File: src/rtl/uart_rx_if.sv
// uart_rx_if: receive-side handshake bundle between uart_rx and its consumer.
//   rx_ready  : consumer accepts rx_data when high together with rx_valid
//   rx_data   : last received byte
//   rx_valid  : rx_data holds a byte not yet accepted
//   frame_err : one-cycle pulse, stop bit sampled low
//   overrun   : one-cycle pulse, a completed byte was dropped
//   busy      : receiver is not idle
// master = the receiver, slave = the consumer.
interface uart_rx_if;
  logic       rx_ready;
  logic [7:0] rx_data;
  logic       rx_valid;
  logic       frame_err;
  logic       overrun;
  logic       busy;

  modport master (
    input  rx_ready,
    output rx_data,
    output rx_valid,
    output frame_err,
    output overrun,
    output busy
  );

  modport slave (
    output rx_ready,
    input  rx_data,
    input  rx_valid,
    input  frame_err,
    input  overrun,
    input  busy
  );
endinterface

File: src/rtl/uart_rx.sv
// uart_rx: 8N1 serial receiver with a one-byte output register and
// valid/ready handshake.
//   clk    : sole clock, rising edge
//   rst_n  : synchronous active-low reset
//   rxd    : asynchronous serial line, idle high
//   bus    : uart_rx_if.master (rx_ready in; rx_data, rx_valid, frame_err,
//            overrun, busy out)
// CLKS_PER_BIT must be even and >= 4.
module uart_rx #(
  parameter int CLKS_PER_BIT = 16
) (
  input  logic       clk,
  input  logic       rst_n,
  input  logic       rxd,
  uart_rx_if.master  bus
);

  localparam int CW = $clog2(CLKS_PER_BIT);
  localparam logic [CW-1:0] HALF_LAST = CW'(CLKS_PER_BIT / 2 - 1);
  localparam logic [CW-1:0] BIT_LAST  = CW'(CLKS_PER_BIT - 1);

  typedef enum logic [2:0] {
    IDLE      = 3'd0,
    START     = 3'd1,
    DATA      = 3'd2,
    STOP      = 3'd3,
    WAIT_IDLE = 3'd4
  } state_t;

  state_t        state_reg, state_next;
  logic [CW-1:0] cnt_reg, cnt_next;
  logic [2:0]    bit_reg, bit_next;
  logic [7:0]    shift_reg, shift_next;
  logic [1:0]    sync_reg;
  logic          rxd_s;

  logic [7:0]    data_reg, data_next;
  logic          valid_reg, valid_next;
  logic          ferr_reg, ferr_next;
  logic          ovr_reg, ovr_next;
  logic          stop_ok;
  logic          stop_bad;

  // Two-flop synchronizer; flops reset to the idle line level so a reset
  // never looks like a start edge.
  assign rxd_s = sync_reg[1];

  always_ff @(posedge clk) begin
    if (!rst_n) begin
      sync_reg  <= 2'b11;
      state_reg <= IDLE;
      cnt_reg   <= '0;
      bit_reg   <= '0;
      shift_reg <= '0;
    end else begin
      sync_reg  <= {sync_reg[0], rxd};
      state_reg <= state_next;
      cnt_reg   <= cnt_next;
      bit_reg   <= bit_next;
      shift_reg <= shift_next;
    end
  end

  always_comb begin
    state_next = state_reg;
    cnt_next   = cnt_reg + CW'(1);
    bit_next   = bit_reg;
    shift_next = shift_reg;
    stop_ok    = 1'b0;
    stop_bad   = 1'b0;
    case (state_reg)
      IDLE: begin
        cnt_next = '0;
        if (!rxd_s) state_next = START;
      end
      START: begin
        // Mid start bit: a line that is already high again was a glitch.
        if (cnt_reg == HALF_LAST) begin
          cnt_next   = '0;
          bit_next   = '0;
          state_next = rxd_s ? IDLE : DATA;
        end
      end
      DATA: begin
        if (cnt_reg == BIT_LAST) begin
          cnt_next   = '0;
          shift_next = {rxd_s, shift_reg[7:1]};  // LSB arrives first
          bit_next   = bit_reg + 3'd1;
          if (bit_reg == 3'd7) state_next = STOP;
        end
      end
      STOP: begin
        if (cnt_reg == BIT_LAST) begin
          cnt_next = '0;
          if (rxd_s) begin
            stop_ok    = 1'b1;
            state_next = IDLE;
          end else begin
            stop_bad   = 1'b1;
            state_next = WAIT_IDLE;
          end
        end
      end
      WAIT_IDLE: begin
        // Hold here through a break so it reports only one frame error.
        cnt_next = '0;
        if (rxd_s) state_next = IDLE;
      end
      default: begin
        cnt_next   = '0;
        state_next = IDLE;
      end
    endcase
  end

  // Output register: an accept in the same cycle as a delivery frees the
  // slot, so the new byte is loaded instead of being dropped.
  always_comb begin
    data_next  = data_reg;
    valid_next = valid_reg && !bus.rx_ready;
    ferr_next  = stop_bad;
    ovr_next   = 1'b0;
    if (stop_ok) begin
      valid_next = 1'b1;
      if (!valid_reg || bus.rx_ready) data_next = shift_reg;
      else                            ovr_next  = 1'b1;
    end
  end

  always_ff @(posedge clk) begin
    if (!rst_n) begin
      data_reg  <= 8'h00;
      valid_reg <= 1'b0;
      ferr_reg  <= 1'b0;
      ovr_reg   <= 1'b0;
    end else begin
      data_reg  <= data_next;
      valid_reg <= valid_next;
      ferr_reg  <= ferr_next;
      ovr_reg   <= ovr_next;
    end
  end

  assign bus.rx_data   = data_reg;
  assign bus.rx_valid  = valid_reg;
  assign bus.frame_err = ferr_reg;
  assign bus.overrun   = ovr_reg;
  assign bus.busy      = (state_reg != IDLE);

endmodule
File: src/flat_wrapper.sv
// flat-port wrapper written by rule: the top's interface ports become plain ports
module uart_rx_flat 
#(
  parameter int CLKS_PER_BIT = 16
)
  (clk, rst_n, rxd, bus_rx_ready, bus_rx_data, bus_rx_valid, bus_frame_err, bus_overrun, bus_busy);
  uart_rx_if bus_i ();
  input  logic clk;
  input  logic rst_n;
  input  logic rxd;
  input wire logic [$bits(bus_i.rx_ready)-1:0] bus_rx_ready;
  output wire logic [$bits(bus_i.rx_data)-1:0] bus_rx_data;
  output wire logic [$bits(bus_i.rx_valid)-1:0] bus_rx_valid;
  output wire logic [$bits(bus_i.frame_err)-1:0] bus_frame_err;
  output wire logic [$bits(bus_i.overrun)-1:0] bus_overrun;
  output wire logic [$bits(bus_i.busy)-1:0] bus_busy;
  assign bus_i.rx_ready = bus_rx_ready;
  assign bus_rx_data = bus_i.rx_data;
  assign bus_rx_valid = bus_i.rx_valid;
  assign bus_frame_err = bus_i.frame_err;
  assign bus_overrun = bus_i.overrun;
  assign bus_busy = bus_i.busy;
  uart_rx #(.CLKS_PER_BIT(CLKS_PER_BIT)) u_core (.clk(clk), .rst_n(rst_n), .rxd(rxd), .bus(bus_i));
endmodule
File: config.mk
export PLATFORM = asap7
export DESIGN_NAME = uart_rx_flat
export DESIGN_NICKNAME = d
export VERILOG_FILES = /design/src/rtl/uart_rx_if.sv /design/src/rtl/uart_rx.sv /design/src/flat_wrapper.sv
export SDC_FILE = /design/constraint.sdc
export NUM_CORES = 1
export LEC_CHECK = 0
export ABC_CLOCK_PERIOD_IN_PS = 200
export BUFFER_PORTS_ARGS = -buffer_cell BUFx2_ASAP7_75t_R
export CAP_MARGIN = 10
export CORE_MARGIN = 0.75
export CORE_UTILIZATION = 60
export CORNER = BC
export CTS_BUF_LIST = BUFx4_ASAP7_75t_R
export DETAILED_ROUTE_END_ITERATION = 8
export PLACE_DENSITY = 0.82
export SLEW_MARGIN = 20
export SYNTH_ARGS = -nofsm -noshare
export SYNTH_HDL_FRONTEND = slang
export SYNTH_SLANG_ARGS = --single-unit
File: constraint.sdc
# times in ps, capacitances in fF
create_clock -name clk -period 200 [get_ports clk]
set_input_delay 40 -clock clk [delete_from_list [all_inputs] [get_ports clk]]
set_output_delay 40 -clock clk [all_outputs]
set_load 1 [all_outputs]
==> reports/metrics.cfg, run 1 <==
[floorplan]
dieHeight_um=7.34
ios=16
die_area_um2=53.9
coreArea_um2=33.1
die_width_um=7.34
initial_core_util_pct=61.9
placementRows=21

[cells_and_area]
antenna_cells=0
final_layout_size_suffix_gt1_share_pct=37.6
fin_area_um2=23.2
area_growth_pct=13.2
layout.cells.non_filler=223
final_core_util_pct=70.1
finalNetCount=184

[placement]
dpl.hpwl_um=221
pre_cts_slack_ps=17.2
dpl_cell_area_um2=22.5
dp.cells=215
gp_congestion=0.462
portBuffers=15

[detailed_routing]
ant_nets=0
viasPerCell=5.85
drc=0
drt-m2-wl_um=116
vias=1305
firstDrtPassIters=3
m3_length_um=143
wl_per_cell_um=1.30
routed_wl_um=289
drt_iter0_drc=32
route.m4.wl_um=23

[setup_path]
crit_path_max_fanout=10
critPathKind=reg -> out
slowest_stage=DFFHQNx1
crit_arrival_ps=141
crit_required_ps=160
cpPeakStageDelay_ps=58
critPathLaunchType=flip-flop
regToRegSetupSlack_ps=24
worstPathCellList=AND3x1 > INVx1 > BUFx2
endpoint_kind=output pin

[clock_network]
cts_buffer_depth=2
hold_buffers=0
numClockSinks=31
cts_tree=done
clk_latency_ps=41
cts_buffers=5
cts_setup_buffers=0
ctsRootBufferMaster=BUFx4
post_cts_resize_count=0
clkTransAtPathRegs_ps=15
htree_levels=2

[timing]
max-slew-margin-rel_pct=78.0
worstMarginPinSlew_ps=70.3
rsz0062_at_grt=no
setup_viol=0
min_period_ps=181
finalSetupTns_ps=0
period_share_pct=90.3
finalClockSkew_ps=2.84
setup_slack_ps=19.4
fmax_mhz=5540
hold_ws_ps=8.30
hold_violations=0
drv_slew=0

[yosys]
syn_area_per_cell_um2=0.129
ys_seq_area_share_pct=44.1
synth-warning-count=1
syn_inst=159
syn_area_um2=20.5
netlist_top_cells_area=DFFHQNx1 44%, OA211x2 11%, AO21x1 6.4%
synth_top_area_share_pct=44.1
synth_fp_nets=163
ys_types=23
synth.largest_area_cell=DFFHQNx1
synth-seq-cells=31

[power]
ir_worst_vdd_v=0.0140
leakage_nw=16.2
cellPowerDensity_nw_per_um2=17300
total_power_mw=0.402

[global_routing]
grt_pass1_vias=1266
grt_start_max_net_pins=31
grt_pass1_wl_um=498
track_usage_pct=7.52
grt_remaining_overflow=0

[job]
max_cap_viol_count=0

[outcome]
status=finished, final reports clean

[min_path]
hp-class=in -> reg

## metal layers
metal  track usage, %  share of wire, %
M2               15.9                40
M5               2.47               2.1
M4               3.65               8.0
M7                  0                 0
M6                  0                 0
M3               14.9                49
## cells in the final DEF (no fill, tap or decap)
| cell | count |
|---|---|
| AND2x2 | 4 |
| AND3x1 | 9 |
| AND4x1 | 6 |
| AND5x1 | 1 |
| AO21x1 | 15 |
| AOI21x1 | 1 |
| BUFx2 | 15 |
| BUFx3 | 8 |
| BUFx4 | 5 |
| BUFx6f | 1 |
| DFFHQNx1 | 31 |
| INVx1 | 29 |
| INVx2 | 3 |
| NAND2x1 | 13 |
| NOR2x1 | 4 |
| NOR2x2 | 1 |
| OA211x2 | 19 |
| OA21x2 | 7 |
| OA31x2 | 1 |
| OAI21x1 | 1 |
| OR2x2 | 1 |
| OR3x1 | 2 |
| OR4x1 | 1 |
| XNOR2x2 | 1 |
| XOR2x2 | 2 |
## cells in the mapped netlist (all sizes together)
master and n:
OA21 7, AO21 15, AND5 1, NAND2 13, AND3 9, OA31 1, INV 29, AND4 6
OR2 1, NOR2 5, DFFHQN 31, BUF 10, AOI21 1, OR4 1, AND2 4, OA211 19
OR3 2, XNOR2 1, XOR2 2, OAI21 1
## area by class of cell
type	instances	area, µm²
multi-input cells	89	9.04
clock inverters	3	0.175
flip-flops and latches	31	9.04
repair buffers	24	1.94
fillers	183	9.87
well taps	42	1.22
inverters	29	1.27
clock buffers	5	0.510
## logic make-up after synthesis
kind of cell	after synthesis	share of synthesized area [%]
xor gates and xnor gates	3	2.35
and+or+nand+nor	42	18.9
buffers and inverters	39	11.7
DFF	31	44.1
AOI/OAI and AO/OA	44	22.9
## worst max-delay path, delay by kind of cell (launching register included)
kind | cells | cell delay, ps
buffers and inverters | 2 | 19
flip-flops | 1 | 58
AND/OR/NAND/NOR | 1 | 25
## power breakdown
group	internal, mW	switching [mW]	total [mW]
logic	0.0100	0.00972	0.0197
registers	0.235	0.00199	0.237
clock network	0.0645	0.0806	0.145
## final timing paths
kind                      endpoint  depth (start not counted)           startpoint
max                       bus_busy                          3  u_core.state_reg[2]
min             u_core.sync_reg[0]                          3                  rxd
max reg2reg  u_core.bus.rx_data[5]                          6    u_core.cnt_reg[1]
min reg2reg     u_core.sync_reg[1]                          1   u_core.sync_reg[0]
(Power assumes the default switching activity.)
==> inputs of run 2 (changes only) <==
==> constraint.sdc (replaced) <==
# times in ps, capacitances in fF
create_clock -name clk -period 200 [get_ports clk]
set_input_delay 20 -clock clk [delete_from_list [all_inputs] [get_ports clk]]
set_output_delay 20 -clock clk [all_outputs]
set_load 1 [all_outputs]
==> reports/metrics.cfg, run 2 (synthesized netlist as in run 1, its figures left out) <==
[outcome]
status=finished, final reports clean

[setup_path]
r2r-start=u_core.cnt_reg[1]
r2r-end=u_core.bus.rx_data[5]
crit_path_start=u_core.cnt_reg[1]
timing.critical_path.depth=6
crit_family=simple AND/OR/NAND/NOR gates
slowest_stage=DFFHQNx1
worst-r2r-cell-count=6
cp-endpoint=u_core.bus.rx_data[5]
critPathKind=reg -> reg
worstPathCellList=OR3x1 > NOR2x2 > AND3x1 > BUFx6f > NAND2x1 > OA211x2
crit_path_max_fanout=16
crit_arrival_ps=216
regToRegSetupSlack_ps=23
crit_required_ps=239
endpoint_kind=flip-flop
crit_buf_inv=1
critPathLaunchType=flip-flop
cpPeakStageDelay_ps=45

[timing]
setup_viol=0
period_share_pct=88.3
min_period_ps=177
setup_slack_ps=23.5
finalClockSkew_ps=2.86
max-slew-margin-rel_pct=77.8
rsz0062_at_grt=no
hold_violations=0
fmax_mhz=5660
finalSetupTns_ps=0
hold_ws_ps=2.37
worstMarginPinSlew_ps=71.1
drv_slew=0

[power]
ir_worst_vdd_v=0.0140
power.internal_mw=0.310
clkPwrFrac_pct=36.0
cellPowerDensity_nw_per_um2=17200
p_comb_share_pct=5.1
pwr-share-seq_pct=58.9
p_switching_mw=0.0924
netSwitchingFraction_pct=23.0
leakage_nw=16.3
total_power_mw=0.403

[detailed_routing]
vias=1324
drt_iter0_drc=25
firstDrtPassIters=2
viasPerCell=5.88
routed_wl_um=290
wl_per_cell_um=1.29
ant_nets=0
drc=0

[clock_network]
cts_setup_buffers=0
htree_levels=2
hold_buffers=1
numClockSinks=31
clkTransAtPathRegs_ps=15
clk_latency_ps=41
cts_buffers=5
cts_buffer_depth=2
post_cts_resize_count=0
ctsRootBufferMaster=BUFx4
cts_tree=done

[global_routing]
busiest_layer=M2
use_m2_pct=15.9
track_usage_pct=7.55
grt_pass1_vias=1271
grt_pass1_wl_um=500
use_m3_pct=15.0
m4_usage_pct=3.65
grt_start_max_net_pins=31
grt_remaining_overflow=0

[floorplan]
ios=16
placementRows=21
die_width_um=7.34
die_area_um2=53.9
coreArea_um2=33.1
dieHeight_um=7.34
initial_core_util_pct=61.9

[cells_and_area]
area_growth_pct=13.9
antenna_cells=0
finalNetCount=186
layout_commonest_cell=DFFHQNx1
final_layout_size_suffix_gt1_share_pct=38.3
final_cell_mix=31 x DFFHQNx1, 29 x INVx1, 19 x OA211x2
fillCellCount=182

[placement]
pre_cts_slack_ps=17.2
gp_congestion=0.462
dpl.hpwl_um=221
portBuffers=15

[min_path]
hp-class=in -> reg
worstHoldPathCells=3

[job]
max_cap_viol_count=0

## run 2: power by group through the flow
stage	registers (mW)	clock network, mW	logic, mW
finish	0.237	0.145	0.0206
global route	0.237	0.154	0.0216
CTS	0.237	0.147	0.0202
detailed placement	0.245	0	0.0198
global placement	0.245	0	0.0195
floorplan	0.245	0	0.0163
## run 2: metrics by stage
stage	util, %	std cells	area (µm²)
finish	70.6	225	23.3
floorplan	-	159	20.5
detailed placement	68.1	215	22.5
global placement	68.1	215	22.5
CTS	70.4	224	23.3
global route	70.6	225	23.3
## run 2: layer usage
metal  vias to the layer above  routed length, µm  share of wire, %
M1                         575                  -                 -
M2                         689                115                40
M3                          50                143                49
M4                          10                 24               8.3
M5                           0                  6               2.1
M6                           0                  0                 0
M7                           -                  0                 0
## run 2: worst reg2reg max path, stage delays in order, from the launching register on
cell and delay (ps):
DFFHQNx1 45, OR3x1 34, NOR2x2 18, AND3x1 23
BUFx6f 19, NAND2x1 10, OA211x2 26
## run 2: worst min path at each step
| stage | startpoint | to | slack [ps] |
|---|---|---|---|
| 2_1_floorplan | rxd | u_core.sync_reg[0] | 19 |
| 5_1_grt | bus_rx_ready | u_core.bus.rx_valid | 2 |
| 3_5_place_dp | u_core.sync_reg[0] | u_core.sync_reg[1] | 32 |
| 4_1_cts | rxd | u_core.sync_reg[0] | 0.1 |
| 3_3_place_gp | u_core.sync_reg[0] | u_core.sync_reg[1] | 31 |
| 6_report | bus_rx_ready | u_core.bus.rx_valid | 2 |
## run 2: cell type report
| cell class | instances | area [µm²] | share of cell area, % |
|---|---|---|---|
| flip-flops and latches | 31 | 9.04 | 38.7 |
| multi-input cells | 89 | 9.04 | 38.7 |
| repair buffers | 26 | 2.08 | 8.93 |
| inverters | 29 | 1.27 | 5.43 |
| well taps | 42 | 1.22 | 5.25 |
| clock buffers | 5 | 0.510 | 2.19 |
| clock inverters | 3 | 0.175 | 0.750 |
==> inputs of run 3 (changes only) <==
--- a/config.mk
+++ b/config.mk
@@ -13,6 +13,7 @@
 export CORNER = BC
 export CTS_BUF_LIST = BUFx4_ASAP7_75t_R
 export DETAILED_ROUTE_END_ITERATION = 8
+export HOLD_SLACK_MARGIN = 10.0
 export PLACE_DENSITY = 0.82
 export SLEW_MARGIN = 20
 export SYNTH_ARGS = -nofsm -noshare
==> reports/metrics.cfg, run 3 (synthesized netlist as in run 1, its figures left out) <==
[outcome]
status=finished, final reports clean

[clock_network]
htree_levels=2
hold_buffers=5
post_cts_resize_count=0
cts_buffers=5
clk_latency_ps=41
cts_setup_buffers=0
clkTransAtPathRegs_ps=15
cts_buffer_depth=2
cts_tree=done
numClockSinks=31
ctsRootBufferMaster=BUFx4

[floorplan]
ios=16
die_area_um2=53.9
initial_core_util_pct=61.9
die_width_um=7.34
coreArea_um2=33.1
placementRows=21
dieHeight_um=7.34

[setup_path]
endpoint_kind=flip-flop
r2r-start=u_core.cnt_reg[1]
crit_buf_inv=1
critPathLaunchType=flip-flop
critPathKind=reg -> reg
worst-r2r-cell-count=6
crit_path_start=u_core.cnt_reg[1]
regToRegSetupSlack_ps=24
worstPathCellList=OR3x1 > NOR2x2 > AND3x1 > BUFx6f > NAND2x1 > OA211x2
slowest_stage=DFFHQNx1
r2r-end=u_core.bus.rx_data[5]
timing.critical_path.depth=6
crit_path_max_fanout=16
crit_family=simple AND/OR/NAND/NOR gates
crit_arrival_ps=216
crit_required_ps=239
cpPeakStageDelay_ps=45

[global_routing]
grt_pass1_wl_um=513
grt_start_max_net_pins=31
grt_remaining_overflow=0
track_usage_pct=7.79
grt_pass1_vias=1288

[detailed_routing]
route.m4.wl_um=23
drt-m2-wl_um=118
drc=0
wl_per_cell_um=1.31
vias=1314
routed_wl_um=299
firstDrtPassIters=3
viasPerCell=5.76
ant_nets=0
m3_length_um=150
routed.top_layer=M5
drt_iter0_drc=33

[timing]
drv_slew=0
min_period_ps=176
hold_violations=0
max-slew-margin-rel_pct=77.7
rsz0062_at_grt=no
setup_viol=0
period_share_pct=88.1
fmax_mhz=5670
hold_ws_ps=13.6
finalSetupTns_ps=0
worstMarginPinSlew_ps=71.5
finalClockSkew_ps=2.79

[cells_and_area]
fin_area_um2=23.6
area_growth_pct=15.0
final_core_util_pct=71.3
finalNetCount=189
layout_commonest_cell=DFFHQNx1
final_layout_size_suffix_gt1_share_pct=39.2
antenna_cells=0
layout.cells.non_filler=228
final_cell_mix=31 x DFFHQNx1, 29 x INVx1, 20 x BUFx2

[min_path]
hp-class=in -> reg
min_to=u_core.bus.rx_valid
hp-start=bus_rx_ready
worstHoldPathCells=4

[power]
cellPowerDensity_nw_per_um2=17200
ir_worst_vdd_v=0.0141
clkPwrFrac_pct=36.0
netSwitchingFraction_pct=23.1
p_switching_mw=0.0933
p_comb_share_pct=5.4
pwr-share-seq_pct=58.6
power.internal_mw=0.311
leakage_nw=16.4

[placement]
dp.cells=215
dpl.hpwl_um=221
portBuffers=15
gp_congestion=0.462
dpl_cell_area_um2=22.5

[job]
max_cap_viol_count=0

## run 3: cell types whose count changed in the layout (fill, tap and decap cells not counted)
cell	change
BUFx2	+3
## run 3: per-layer routing
layer	up-vias	GRT usage [%]
M2	674	16.4
M6	0	0
M3	49	15.7
M7	-	0
M4	10	3.65
M5	0	2.47
M1	581	-
## run 3: worst max path at each step
stage / slack (ps) / endpoint
floorplan: 14 / u_core.bus.rx_data[0]
global placement: 23 / u_core.bus.rx_data[0]
detailed placement: 17 / u_core.bus.rx_data[5]
CTS: 24 / u_core.bus.rx_data[5]
global route: 17 / u_core.bus.rx_data[5]
finish: 24 / u_core.bus.rx_data[5]
## run 3: final cells by class
cell class	instances	area, µm²
Clock buffer	5	0.510
Clock inverter	3	0.175
Fill cell	183	9.51
Inverter	29	1.27
Multi-Input combinational cell	89	9.04
Sequential cell	31	9.04
Tap cell	42	1.22
Timing Repair Buffer	29	2.30
## run 3: power by group through the flow
stage | combinational [mW] | clock (mW) | sequential, mW
6_report | 0.0218 | 0.146 | 0.237
5_1_grt | 0.0230 | 0.154 | 0.237
4_1_cts | 0.0219 | 0.147 | 0.237
3_5_place_dp | 0.0198 | 0 | 0.245
3_3_place_gp | 0.0195 | 0 | 0.245
2_1_floorplan | 0.0163 | 0 | 0.245
## run 3: worst register-to-register path, stage delays in order, from the launching register on
cell and delay, ps:
DFFHQNx1 45, OR3x1 34, NOR2x2 18, AND3x1 23, BUFx6f 19, NAND2x1 9, OA211x2 26
## run 3: metrics by stage
stage	power (mW)	worst slack [ps]
CTS	0.406	23.8
finish	0.405	23.7
detailed placement	0.265	17.2
floorplan	0.261	14.0
global route	0.414	16.6
global placement	0.265	22.8
